$ cat src/rtl/calc_pkg.sv
// Shared definitions for the calculator datapath: FSM state type, default operand
// width and the bit-counter width helper.
package calc_pkg;

   // Default operand/result width of the calculator datapath.
   localparam int unsigned CALC_WIDTH = 8;

   // Sequencer states of the bit-serial adder.
   typedef enum logic [1:0] {
      StIdle = 2'd0,
      StRun  = 2'd1,
      StDone = 2'd2
   } calc_state_e;

   // Bits needed for a counter that can reach the value 'width'.
   function automatic int unsigned calc_cnt_width(input int unsigned width);
      return $clog2(width + 1);
   endfunction

   localparam int unsigned CALC_CNT_W = calc_cnt_width(CALC_WIDTH);

endpackage

$ cat src/rtl/bit_serial_adder_full_adder.sv
// Single-bit combinational full adder cell used by the bit-serial adder.
module bit_serial_adder_full_adder (
   input  logic i_a,
   input  logic i_b,
   input  logic i_cin,
   output logic o_sum,
   output logic o_cout
);

   assign o_sum  = i_a ^ i_b ^ i_cin;
   assign o_cout = (i_a & i_b) | (i_cin & (i_a ^ i_b));

endmodule

$ cat src/rtl/bit_serial_adder.sv
// Bit-serial adder: latches two operands on start, adds them LSB-first through one
// full-adder cell with a registered carry, then presents sum/carry with a done pulse.
// Optional subtract support is built when SERIAL_ADDER_SUB_EN is defined; otherwise
// i_sub is accepted but ignored.
module bit_serial_adder
   import calc_pkg::*;
#(
   parameter int unsigned WIDTH = CALC_WIDTH
) (
   input  logic             i_clk,
   input  logic             i_reset,
   input  logic             i_start,
   input  logic [WIDTH-1:0] i_A,
   input  logic [WIDTH-1:0] i_B,
   input  logic             i_sub,
   output logic [WIDTH-1:0] o_sum,
   output logic             o_carry,
   output logic             o_busy,
   output logic             o_done
);

   localparam int unsigned      CNT_W    = calc_cnt_width(WIDTH);
   localparam logic [CNT_W-1:0] LAST_BIT = CNT_W'(WIDTH - 1);

   calc_state_e r_state;
   calc_state_e w_state_next;

   logic [WIDTH-1:0] r_a;
   logic [WIDTH-1:0] r_b;
   logic [WIDTH-2:0] r_res;    // sum bits produced so far, newest at the MSB
   logic             r_carry;
   logic [CNT_W-1:0] r_cnt;
   logic [WIDTH-1:0] r_sum;
   logic             r_sum_carry;

   logic             w_sub;
   logic             w_sum_bit;
   logic             w_cout;
   logic             w_last;
   logic [WIDTH-1:0] w_res_next;

`ifdef SERIAL_ADDER_SUB_EN
   assign w_sub = i_sub;
`else
   logic w_unused_sub;
   assign w_unused_sub = i_sub;
   assign w_sub        = 1'b0;
`endif

   bit_serial_adder_full_adder u_fa (
      .i_a   (r_a[0]),
      .i_b   (r_b[0]),
      .i_cin (r_carry),
      .o_sum (w_sum_bit),
      .o_cout(w_cout)
   );

   assign w_last     = (r_cnt == LAST_BIT);
   assign w_res_next = {w_sum_bit, r_res};

   // State register.
   always_ff @(posedge i_clk) begin
      if (i_reset) begin
         r_state <= StIdle;
      end else begin
         r_state <= w_state_next;
      end
   end

   // Next-state logic: start only honoured in idle, done lasts one cycle.
   always_comb begin
      w_state_next = r_state;
      unique case (r_state)
         StIdle: if (i_start) w_state_next = StRun;
         StRun:  if (w_last)  w_state_next = StDone;
         StDone: w_state_next = StIdle;
         default: w_state_next = StIdle;
      endcase
   end

   // Operand shifting, carry recirculation and result capture.
   always_ff @(posedge i_clk) begin
      if (i_reset) begin
         r_a         <= '0;
         r_b         <= '0;
         r_res       <= '0;
         r_carry     <= 1'b0;
         r_cnt       <= '0;
         r_sum       <= '0;
         r_sum_carry <= 1'b0;
      end else begin
         unique case (r_state)
            StIdle: begin
               if (i_start) begin
                  // Subtraction is A + ~B + 1: invert B and seed the carry.
                  r_a     <= i_A;
                  r_b     <= w_sub ? ~i_B : i_B;
                  r_carry <= w_sub;
                  r_cnt   <= '0;
               end
            end
            StRun: begin
               r_a     <= r_a >> 1;
               r_b     <= r_b >> 1;
               r_res   <= w_res_next[WIDTH-1:1];
               r_carry <= w_cout;
               r_cnt   <= r_cnt + CNT_W'(1);
               if (w_last) begin
                  r_sum       <= w_res_next;
                  r_sum_carry <= w_cout;
               end
            end
            default: ;
         endcase
      end
   end

   assign o_sum   = r_sum;
   assign o_carry = r_sum_carry;
   assign o_busy  = (r_state == StRun);
   assign o_done  = (r_state == StDone);

endmodule
$ cat config.mk
export PLATFORM = ihp-sg13g2
export DESIGN_NAME = bit_serial_adder
export DESIGN_NICKNAME = d
export VERILOG_FILES = /design/src/rtl/calc_pkg.sv /design/src/rtl/bit_serial_adder_full_adder.sv /design/src/rtl/bit_serial_adder.sv
export SDC_FILE = /design/constraint.sdc
export NUM_CORES = 1
export LEC_CHECK = 0
export ABC_CLOCK_PERIOD_IN_PS = 1300
export BUFFER_PORTS_ARGS = -buffer_cell sg13g2_buf_2
export CELL_PAD_IN_SITES_DETAIL_PLACEMENT = 0
export CELL_PAD_IN_SITES_GLOBAL_PLACEMENT = 2
export CORE_UTILIZATION = 35
export CTS_BUF_LIST = sg13g2_buf_8 sg13g2_buf_16
export CTS_CLUSTER_SIZE = 4
export DETAILED_ROUTE_END_ITERATION = 10
export PLACE_DENSITY_LB_ADDON = 0.1
export SLEW_MARGIN = 20
export SYNTH_ARGS = -nofsm -noshare
export SYNTH_HDL_FRONTEND = slang
export SYNTH_SLANG_ARGS = --single-unit
$ cat constraint.sdc
create_clock -name i_clk -period 1.3 [get_ports i_clk]
set_input_delay 0.13 -clock i_clk [delete_from_list [all_inputs] [get_ports i_clk]]
set_output_delay 0.13 -clock i_clk [all_outputs]
set_load 0.05 [all_outputs]
==> reports/metrics.yaml, run 1 <==
die_area_um2: 17800
grt_start_max_net_pins: 9
die_h_um: 134
synth_comb_area_leader: "simple AND/OR/NAND/NOR gates"
routabilityCongestion: 0.458
status: "completed"
multiInputGateArea_um2: 1340
cts_setup_buffers: 0
syn_inst: 196
syn_avg_cell_area_um2: 17.4
drt_first_pass_iters: 4
grt_usage_pct: 4.69
cp_max_fo: 8
cts_hold_buf: 0
start_util_pct: 36.8
tns_ps: 0
drt_iter0_drc: 32
grt_overflow_total: 0
max_cap_viol_count: 0
grt_pass1_wl_mm: 9.17
powerDensity_nw_per_um2: 643
pwr-share-comb_pct: 6.4
worstPathRequired_ps: 1170
synthToLayoutAreaGrowth_pct: 23.2
hpwlAfterDp_mm: 4.28
port-buffer-count: 29
utilization_pct: 45.3
numCtsBuffers: 9
hp-class: "primary input to flip-flop"
netSwitchingFraction_pct: 15.7
fill_cells: 588
drcViolationCount: 0
synth-compound-area-share_pct: 6.93
arrival_ps: 1000
avgRoutedWirePerCell_um: 19.9
internal_power_mw: 2.27
fin_skew_ps: 1.47
diodes: 0
core_area_um2: 9250
layout_common_cells: "nor2_1 (41), dfrbpq_1 (39), tiehi (39)"
post_cts_resize_count: 0
vias_per_cell: 5.05
syn_area_um2: 3400
path_clk_slew_ps: 30
antenna_found_initial: 0
drv_slew: 0
setup_viol: 0
slew_headroom_pct: 92.3
synth_xor_area_share_pct: 0.853
drt-total-wl_mm: 5.62
p_seq_share_pct: 63.1
hold_viol_final: 0
grt_pass1_vias: 1566
h-tree-depth: 3
clkLatencyLatePin_ps: 170
dieWidth_um: 134
path_class: "flip-flop to primary output"
cts_tree: "done"
yosys_warnings: 1
r2r_slack_ps: 230
ys_ff_latch: 39
synthMuxAreaShare_pct: 8.53
n_tap_cell: 0
whs_ps: 135
clockBufferDepth: 2
ios: 31
rsz0062_at_grt: "no"
finalCriticalPeriod_ps: 1130
synthSimpleGateAreaFrac_pct: 23.0
final_common_cell: "nor2_1"
crit_path_start_kind: "flip-flop"
clockPowerShare_pct: 30.5
rows: 25
switchingPower_uw: 423
critPathCaptureType: "primary output"
synth_seq_area_share_pct: 56.2
fmax_mhz: 884
clock-sinks: 39
finalCritPeriodShare_pct: 87.1
cts_root_buf: "buf_8"
nNetsFinal: 303
seqCellArea_um2: 1910
synth_cell_types: 22
tightest_slew_ps: 194
power.leakage_nw: 328
ir_drop_v: 0.00927
vias: 1425
drv_fanout: 0
drive_gt1_share_pct: 17.0
postRouteAntennaNets: 0
[cells by family (layout without fill, tap and decap cells)]
family	after synthesis	count (layout)
and+or+nand+nor	98	98
DFF	39	39
AOI/OAI and AO/OA	25	25
muxes	16	16
buffers and inverters	15	63
xor gates and xnor gates	2	2
other	1	39
[power groups by stage]
stage | combinational [mW] | clock [mW] | sequential, mW
after floorplan | 0.129 | 0 | 1.71
after global routing | 0.199 | 0.901 | 1.70
after global placement | 0.176 | 0 | 1.72
after CTS | 0.176 | 0.848 | 1.70
final | 0.173 | 0.821 | 1.70
after detailed placement | 0.175 | 0 | 1.72
[final timing paths]
kind / endpoint / cells after the start / startpoint
worst max-delay path: o_busy / 4 / r_state[1]$_SDFFE_PP0P_
worst min-delay path: r_a[3]$_SDFFE_PP0P_ / 2 / i_reset
worst max register to register: o_sum[3]$_SDFFE_PP0P_ / 5 / r_cnt[0]$_SDFFE_PP0P_
worst min register to register: o_sum[7]$_SDFFE_PP0P_ / 2 / o_sum[7]$_SDFFE_PP0P_
[Yosys cell counts]
cell type,number,area [µm²]
buf_8,2,47.2
dfrbpq_1,39,1910
o21ai_1,2,18.1
or3_1,1,12.7
buf_2,2,18.1
xnor2_1,2,29.0
buf_1,6,43.5
a21oi_1,18,163
mux2_1,16,290
inv_1,3,16.3
nand3_1,1,9.07
tiehi,1,7.26
nand3b_1,1,12.7
nor3_2,2,32.7
inv_2,1,7.26
nor3_1,17,154
nand2b_2,1,14.5
nand2_1,33,240
nor2_1,41,298
buf_4,1,14.5
or2_1,1,9.07
a22oi_1,5,54.2
[layout make-up]
class | instances | share of cell area (%)
tie | 39 | 6.75
timing repair buffer | 49 | 10.0
inverter | 4 | 0.563
sequential | 39 | 45.6
clock buffer | 9 | 5.06
multi-input combinational | 141 | 31.9
clock inverter | 1 | 0.130
[sequential cells by signal, indices dropped and copies added, names as in the netlist]
signal,cells
r_cnt,4
r_res,7
r_a,8
o_sum,8
r_carry,1
o_carry,1
r_state,2
r_b,8
[worst max-delay path: stages, from the launching register on]
cell and delay (ps):
dfrbpq_1 230, nand2b_2 140, buf_1 180, inv_2 120, buf_2 160
[per-stage QoR]
step | cells | area, µm² | setup slack [ps] | power (mW)
after floorplan | 234 | 3680 | 383 | 1.84
after global placement | 272 | 3970 | 214 | 1.89
after detailed placement | 272 | 3970 | 228 | 1.89
after CTS | 282 | 4190 | 133 | 2.73
after global routing | 282 | 4190 | 48.8 | 2.80
final | 282 | 4190 | 168 | 2.70
[layer usage]
metal,wire length (µm),global-route usage (%)
Metal2,3030,11.3
Metal3,2560,7.82
Metal4,25,0
Metal5,0,0
No activity file was read; power rests on OpenSTA's default activity.
==> run 2, diff against run 1 <==
--- a/config.mk
+++ b/config.mk
@@ -15,4 +15,5 @@
 export DETAILED_ROUTE_END_ITERATION = 10
 export PLACE_DENSITY_LB_ADDON = 0.1
+export SETUP_SLACK_MARGIN = 0.15
 export SLEW_MARGIN = 20
 export SYNTH_ARGS = -nofsm -noshare
==> constraint.sdc (replaced) <==
create_clock -name i_clk -period 1.3 [get_ports i_clk]
set_input_delay 0.26 -clock i_clk [delete_from_list [all_inputs] [get_ports i_clk]]
set_output_delay 0.26 -clock i_clk [all_outputs]
set_load 0.05 [all_outputs]
==> reports/metrics.yaml, run 2 (synthesis gave the netlist of run 1 again) <==
seqCellArea_um2: 1910  # about the same
whs_ps: 275  # was 135 ps
tns_ps: 0  # unchanged
final_common_cell: "nor2_1"  # unchanged
die_area_um2: 17800  # unchanged
diodes: 0  # unchanged
fmax_mhz: 956  # was 884 MHz
grt_usage_pct: 4.84  # was 4.69%
numCtsBuffers: 9  # unchanged
grt_overflow_total: 0  # unchanged
clkLatencyLatePin_ps: 170  # about the same
finalCritPeriodShare_pct: 80.5  # was 87.1%
grt_pass1_wl_mm: 9.42  # was 9.17 mm
path_clk_slew_ps: 30  # about the same
regToRegStartpoint: "r_cnt[1]$_SDFFE_PP0P_"  # was r_cnt[0]$_SDFFE_PP0P_
synthToLayoutAreaGrowth_pct: 25.4  # was 23.2%
port-buffer-count: 29  # unchanged
setup_viol: 0  # unchanged
max_cap_viol_count: 0  # unchanged
routabilityCongestion: 0.460  # was 0.458
hp-class: "primary input to flip-flop"  # unchanged
vias_per_cell: 5.01  # was 5.05
ir_drop_v: 0.00500  # was 0.00927 V
h-tree-depth: 3  # unchanged
rsz0062_at_grt: "no"  # unchanged
power.leakage_nw: 325  # was 328 nW
n_tap_cell: 0  # unchanged
vias: 1449  # was 1425
antenna_found_initial: 0  # unchanged
hpwlAfterDp_mm: 4.46  # was 4.28 mm
cts_tree: "done"  # unchanged
grt_pass1_vias: 1575  # was 1566
core_area_um2: 9250  # unchanged
drv_slew: 0  # unchanged
min_to: "r_b[7]$_SDFFE_PP0P_"  # was r_a[3]$_SDFFE_PP0P_
drive_gt1_share_pct: 17.3  # was 17.0%
drt_first_pass_iters: 4  # unchanged
clockBufferDepth: 2  # unchanged
start_util_pct: 36.8  # unchanged
die_h_um: 134  # unchanged
worstPathRequired_ps: 1350  # was 1170 ps
drt-total-wl_mm: 5.79  # was 5.62 mm
nNetsFinal: 310  # was 303
slew_headroom_pct: 88.6  # was 92.3%
drt_iter0_drc: 65  # was 32
hold_viol_final: 0  # unchanged
drv_fanout: 0  # unchanged
min_from: "i_B[7]"  # was i_reset
layout_common_cells: "nor2_1 (41), tiehi (39), dfrbpq_1 (37)"  # was nor2_1 (41), dfrbpq_1 (39), tiehi (39)
dieWidth_um: 134  # unchanged
holdPathStages: 3  # was 2
critPathCaptureType: "flip-flop"  # was primary output
tightest_slew_ps: 285  # was 194 ps
status: "completed"  # unchanged
r2r_slack_ps: 250  # was 230 ps
fin_skew_ps: 0.699  # was 1.47 ps
cts_hold_buf: 0  # unchanged
powerDensity_nw_per_um2: 636  # was 643 nW/µm²
grt_start_max_net_pins: 9  # unchanged
multiInputGateArea_um2: 1340  # unchanged
clock-sinks: 39  # unchanged
crit_path_start_kind: "flip-flop"  # unchanged
avgRoutedWirePerCell_um: 20.0  # was 19.9 µm
r2r_end: "o_sum[3]$_SDFFE_PP0P_"  # unchanged
rows: 25  # unchanged
postRouteAntennaNets: 0  # unchanged
arrival_ps: 1090  # was 1000 ps
cts_root_buf: "buf_8"  # unchanged
fill_cells: 580  # was 588
path_class: "flip-flop to flip-flop"  # was flip-flop to primary output
drcViolationCount: 0  # unchanged
cp_max_fo: 6  # was 8
ios: 31  # unchanged
finalCriticalPeriod_ps: 1050  # was 1130 ps
worstRegToRegCells: 5  # unchanged
## run 2: cell types whose count changed in the layout (fill, tap and decap cells not counted), sizes merged
cell / before / now
buf: 58 / 65
## run 2: area by class of cell
| class | count | area share (%) |
|---|---|---|
| clock inverter | 1 | 0.128 |
| inverter | 4 | 0.553 |
| sequential | 39 | 44.9 |
| multi-input combinational | 141 | 31.3 |
| clock buffer | 9 | 4.98 |
| tie | 39 | 6.64 |
| timing repair buffer | 56 | 11.5 |
## run 2: routing by layer
metal   wire (µm)  vias up  global-route usage (%)  share of wire, %
Metal4         48        0                       0              0.83
Metal5          0        -                       0                 0
Metal1          -      830                       -                 -
Metal3       2500        7                    7.74                43
Metal2       3240      612                    12.1                56
## run 2: worst max path at each step
| stage | to | slack [ps] | from |
|---|---|---|---|
| 6_report | o_sum[3]$_SDFFE_PP0P_ | 250 | r_cnt[1]$_SDFFE_PP0P_ |
| 5_1_grt | o_sum[0]$_SDFFE_PP0P_ | 170 | r_cnt[1]$_SDFFE_PP0P_ |
| 4_1_cts | r_a[1]$_SDFFE_PP0P_ | 170 | r_state[0]$_SDFFE_PP0P_ |
| 3_5_place_dp | r_a[1]$_SDFFE_PP0P_ | 180 | r_state[0]$_SDFFE_PP0P_ |
| 3_3_place_gp | r_a[2]$_SDFFE_PP0P_ | 210 | i_start |
| 2_1_floorplan | r_res[0]$_SDFFE_PP0P_ | 380 | r_state[1]$_SDFFE_PP0P_ |
## run 2: critical path, stage by stage, from the launching register on
cell	delay, ps
dfrbpq_1	210
nand3_1	190
or3_1	270
buf_2	140
nand2_1	50
a21oi_1	60
## run 2: where the power goes
group          internal, mW  switching, mW  total, mW
Combinational        0.0881         0.0968      0.185
Sequential             1.68         0.0198       1.70
Clock                 0.510          0.316      0.826
Total                  2.28          0.433       2.71
## run 2: through the flow
step	total power [mW]	util, %	cell area [µm²]	std cells	setup slack [ps]
floorplan	1.84	-	3680	234	383
global placement	1.90	43.4	4020	275	213
detailed placement	1.90	43.4	4020	275	184
CTS	2.74	45.7	4230	285	166
global route	2.83	46.1	4270	289	171
finish	2.71	46.1	4270	289	253
## run 2: repair_timing
action,4_1_cts,5_1_grt
setup buffers,0,4
endpoints found under the setup margin,0,17
resized for setup,0,2
==> run 3, diff against run 2 <==
ABC_CLOCK_PERIOD_IN_PS = 900   (was 1300)
CORE_UTILIZATION = 34   (was 35)
clock period = 0.9 ns   (was 1.3 ns; I/O delays follow)
==> reports/metrics.yaml, run 3 (synthesis gave the netlist of run 1 again) <==
status: "finished with violations"  # was completed
violations: "setup timing"
hp-class: "primary input to flip-flop"  # unchanged
powerDensity_nw_per_um2: 824  # was 636 nW/µm²
holdPathStages: 3  # unchanged
cp_slowest_cell: "dfrbpq_2"  # was or3_1
drcViolationCount: 0  # unchanged
internal_power_mw: 3.40  # was 2.28 mW
routed-wl-metal4_um: 105  # was 48 µm
avgRoutedWirePerCell_um: 19.5  # was 20.0 µm
r2r_slack_ps: 0  # was 250 ps
n_tap_cell: 0  # unchanged
tightest_slew_ps: 184  # was 285 ps
clockPowerShare_pct: 30.5  # about the same
grt_overflow_total: 0  # unchanged
worst-path-buf-inv: 4  # was 1
critPathCaptureType: "primary output"  # was flip-flop
grt_start_max_net_pins: 9  # unchanged
dpl_cell_area_um2: 4150  # was 4020 µm²
crit_chain: "nand2b_2, buf_2, buf_8, inv_8, buf_16"  # was nand3_1, or3_1, buf_2, nand2_1, a21oi_1
diodes: 0  # unchanged
ios: 31  # unchanged
power.leakage_nw: 328  # was 325 nW
routabilityCongestion: 0.469  # was 0.460
min_to: "r_a[7]$_SDFFE_PP0P_"  # was r_b[7]$_SDFFE_PP0P_
postRouteAntennaNets: 0  # unchanged
setup_slack_ps: -23.4  # was 253 ps
clock-sinks: 39  # unchanged
routed-wl-metal3_mm: 2.63  # was 2.50 mm
crit_path_start_kind: "flip-flop"  # unchanged
fmax_mhz: 1080
cts_hold_buf: 0  # unchanged
fin_skew_ps: 2.39  # was 0.699 ps
drv_slew: 0  # unchanged
final_common_cell: "tiehi"  # was nor2_1
p_seq_share_pct: 59.9  # was 62.7%
drt_first_pass_iters: 4  # unchanged
clkLatencyLatePin_ps: 170  # about the same
path_class: "flip-flop to primary output"  # was flip-flop to flip-flop
finalCriticalPeriod_ps: 923
start_util_pct: 34.8  # was 36.8%
synthToLayoutAreaGrowth_pct: 46.4  # was 25.4%
min_from: "i_A[7]"  # was i_B[7]
antenna_found_initial: 0  # unchanged
rsz0062_at_grt: "yes"  # was no
wl_metal2_mm: 3.33  # was 3.24 mm
fin_area_um2: 4980  # was 4270 µm²
pwr-share-comb_pct: 9.6  # was 6.8%
numCtsBuffers: 9  # unchanged
setup_viol: 6  # was 0
grt_usage_pct: 4.91  # was 4.84%
port-buffer-count: 29  # unchanged
switchingPower_uw: 699  # was 433 µW
rows: 26  # was 25
vias: 1555  # was 1449
max_cap_viol_count: 0  # unchanged
layout_common_cells: "tiehi (39), dfrbpq_1 (36), buf_2 (35)"  # was nor2_1 (41), tiehi (39), dfrbpq_1 (37)
place_ws_ps: -31.1  # was 184 ps
path_delay_family: "buffers and inverters"  # was simple AND/OR/NAND/NOR gates
cts_tree: "done"  # unchanged
h-tree-depth: 3  # unchanged
die_area_um2: 18200  # was 17800 µm²
dieWidth_um: 135  # was 134 µm
drive_gt1_share_pct: 36.3  # was 17.3%
netSwitchingFraction_pct: 17.0  # was 16.0%
grt_pass1_vias: 1688  # was 1575
worstPathRequired_ps: 720  # was 1350 ps
cp_slowest_stage_delay_ps: 180  # was 270 ps
die_h_um: 135  # was 134 µm
p_total_mw: 4.10  # was 2.71 mW
hold_viol_final: 0  # unchanged
core_area_um2: 9770  # was 9250 µm²
hpwlAfterDp_mm: 4.44  # was 4.46 mm
drt_iter0_drc: 98  # was 65
arrival_ps: 740  # was 1090 ps
path_clk_slew_ps: 30  # about the same
finalCritPeriodShare_pct: 103
nNetsFinal: 326  # was 310
regToRegStartpoint: "r_state[1]$_SDFFE_PP0P_"  # was r_cnt[1]$_SDFFE_PP0P_
r2r_end: "o_sum[5]$_SDFFE_PP0P_"  # was o_sum[3]$_SDFFE_PP0P_
clockBufferDepth: 2  # unchanged
cts_root_buf: "buf_8"  # unchanged
grt_pass1_wl_mm: 9.89  # was 9.42 mm
vias_per_cell: 5.00  # was 5.01
drv_fanout: 0  # unchanged
ir_drop_v: 0.00755  # was 0.00500 V
drt-total-wl_mm: 6.07  # was 5.79 mm
worstRegToRegCells: 6  # was 5
slew_headroom_pct: 92.7  # was 88.6%
cp_max_fo: 5  # was 6
run 3: power by group through the flow:
stage	Sequential (mW)	Combinational, mW	Clock (mW)
2_1_floorplan	2.47	0.192	0
3_3_place_gp	2.47	0.286	0
3_5_place_dp	2.48	0.285	0
4_1_cts	2.46	0.330	1.29
5_1_grt	2.46	0.432	1.36
6_report	2.46	0.394	1.25
run 3: final cells by class:
class                      count  area (µm²)
timing repair buffer          72         953
multi-input combinational    141        1540
tie                           39         283
clock buffer                   9         212
sequential                    39        1920
fill                         593        4780
clock inverter                 7        38.1
inverter                       4        36.3
run 3: how the worst max path moves through the flow:
| stage | cells after the start | to | startpoint | slack [ps] |
|---|---|---|---|---|
| 2_1_floorplan | 6 | o_sum[5]$_SDFFE_PP0P_ | r_state[1]$_SDFFE_PP0P_ | 60 |
| 3_3_place_gp | 5 | r_a[2]$_SDFFE_PP0P_ | r_state[0]$_SDFFE_PP0P_ | -10 |
| 3_5_place_dp | 5 | r_a[1]$_SDFFE_PP0P_ | r_state[0]$_SDFFE_PP0P_ | -30 |
| 4_1_cts | 6 | o_sum[5]$_SDFFE_PP0P_ | r_state[1]$_SDFFE_PP0P_ | -0.3 |
| 5_1_grt | 5 | o_busy | r_state[1]$_SDFFE_PP0P_ | -60 |
| 6_report | 5 | o_busy | r_state[1]$_SDFFE_PP0P_ | -20 |
run 3: repair_timing:
| action | in CTS | in global routing |
|---|---|---|
| setup buffers | 3 | 8 |
| resized for setup | 37 | 40 |
| endpoints found under the setup margin | 41 | 39 |
| pin swaps | 2 | 17 |
run 3: per-stage QoR:
step,instances,hold slack (ps),utilization (%),setup TNS (ps)
global route,311,192,51.0,-956
finish,311,195,51.0,-40.4
global placement,284,280,42.5,-30.8
detailed placement,284,281,42.5,-248
floorplan,234,278,-,0
CTS,303,189,47.4,-0.275
run 3: metal layers:
layer	global-route usage, %	up-vias	share of wire [%]
Metal5	0	-	0
Metal4	0	0	1.7
Metal3	7.96	16	43
Metal2	12.1	662	55
Metal1	-	877	-
run 3: worst min-delay path: stages:
cell	delay [ps]
buf_2	60
a22oi_1	60
nor2_1	40
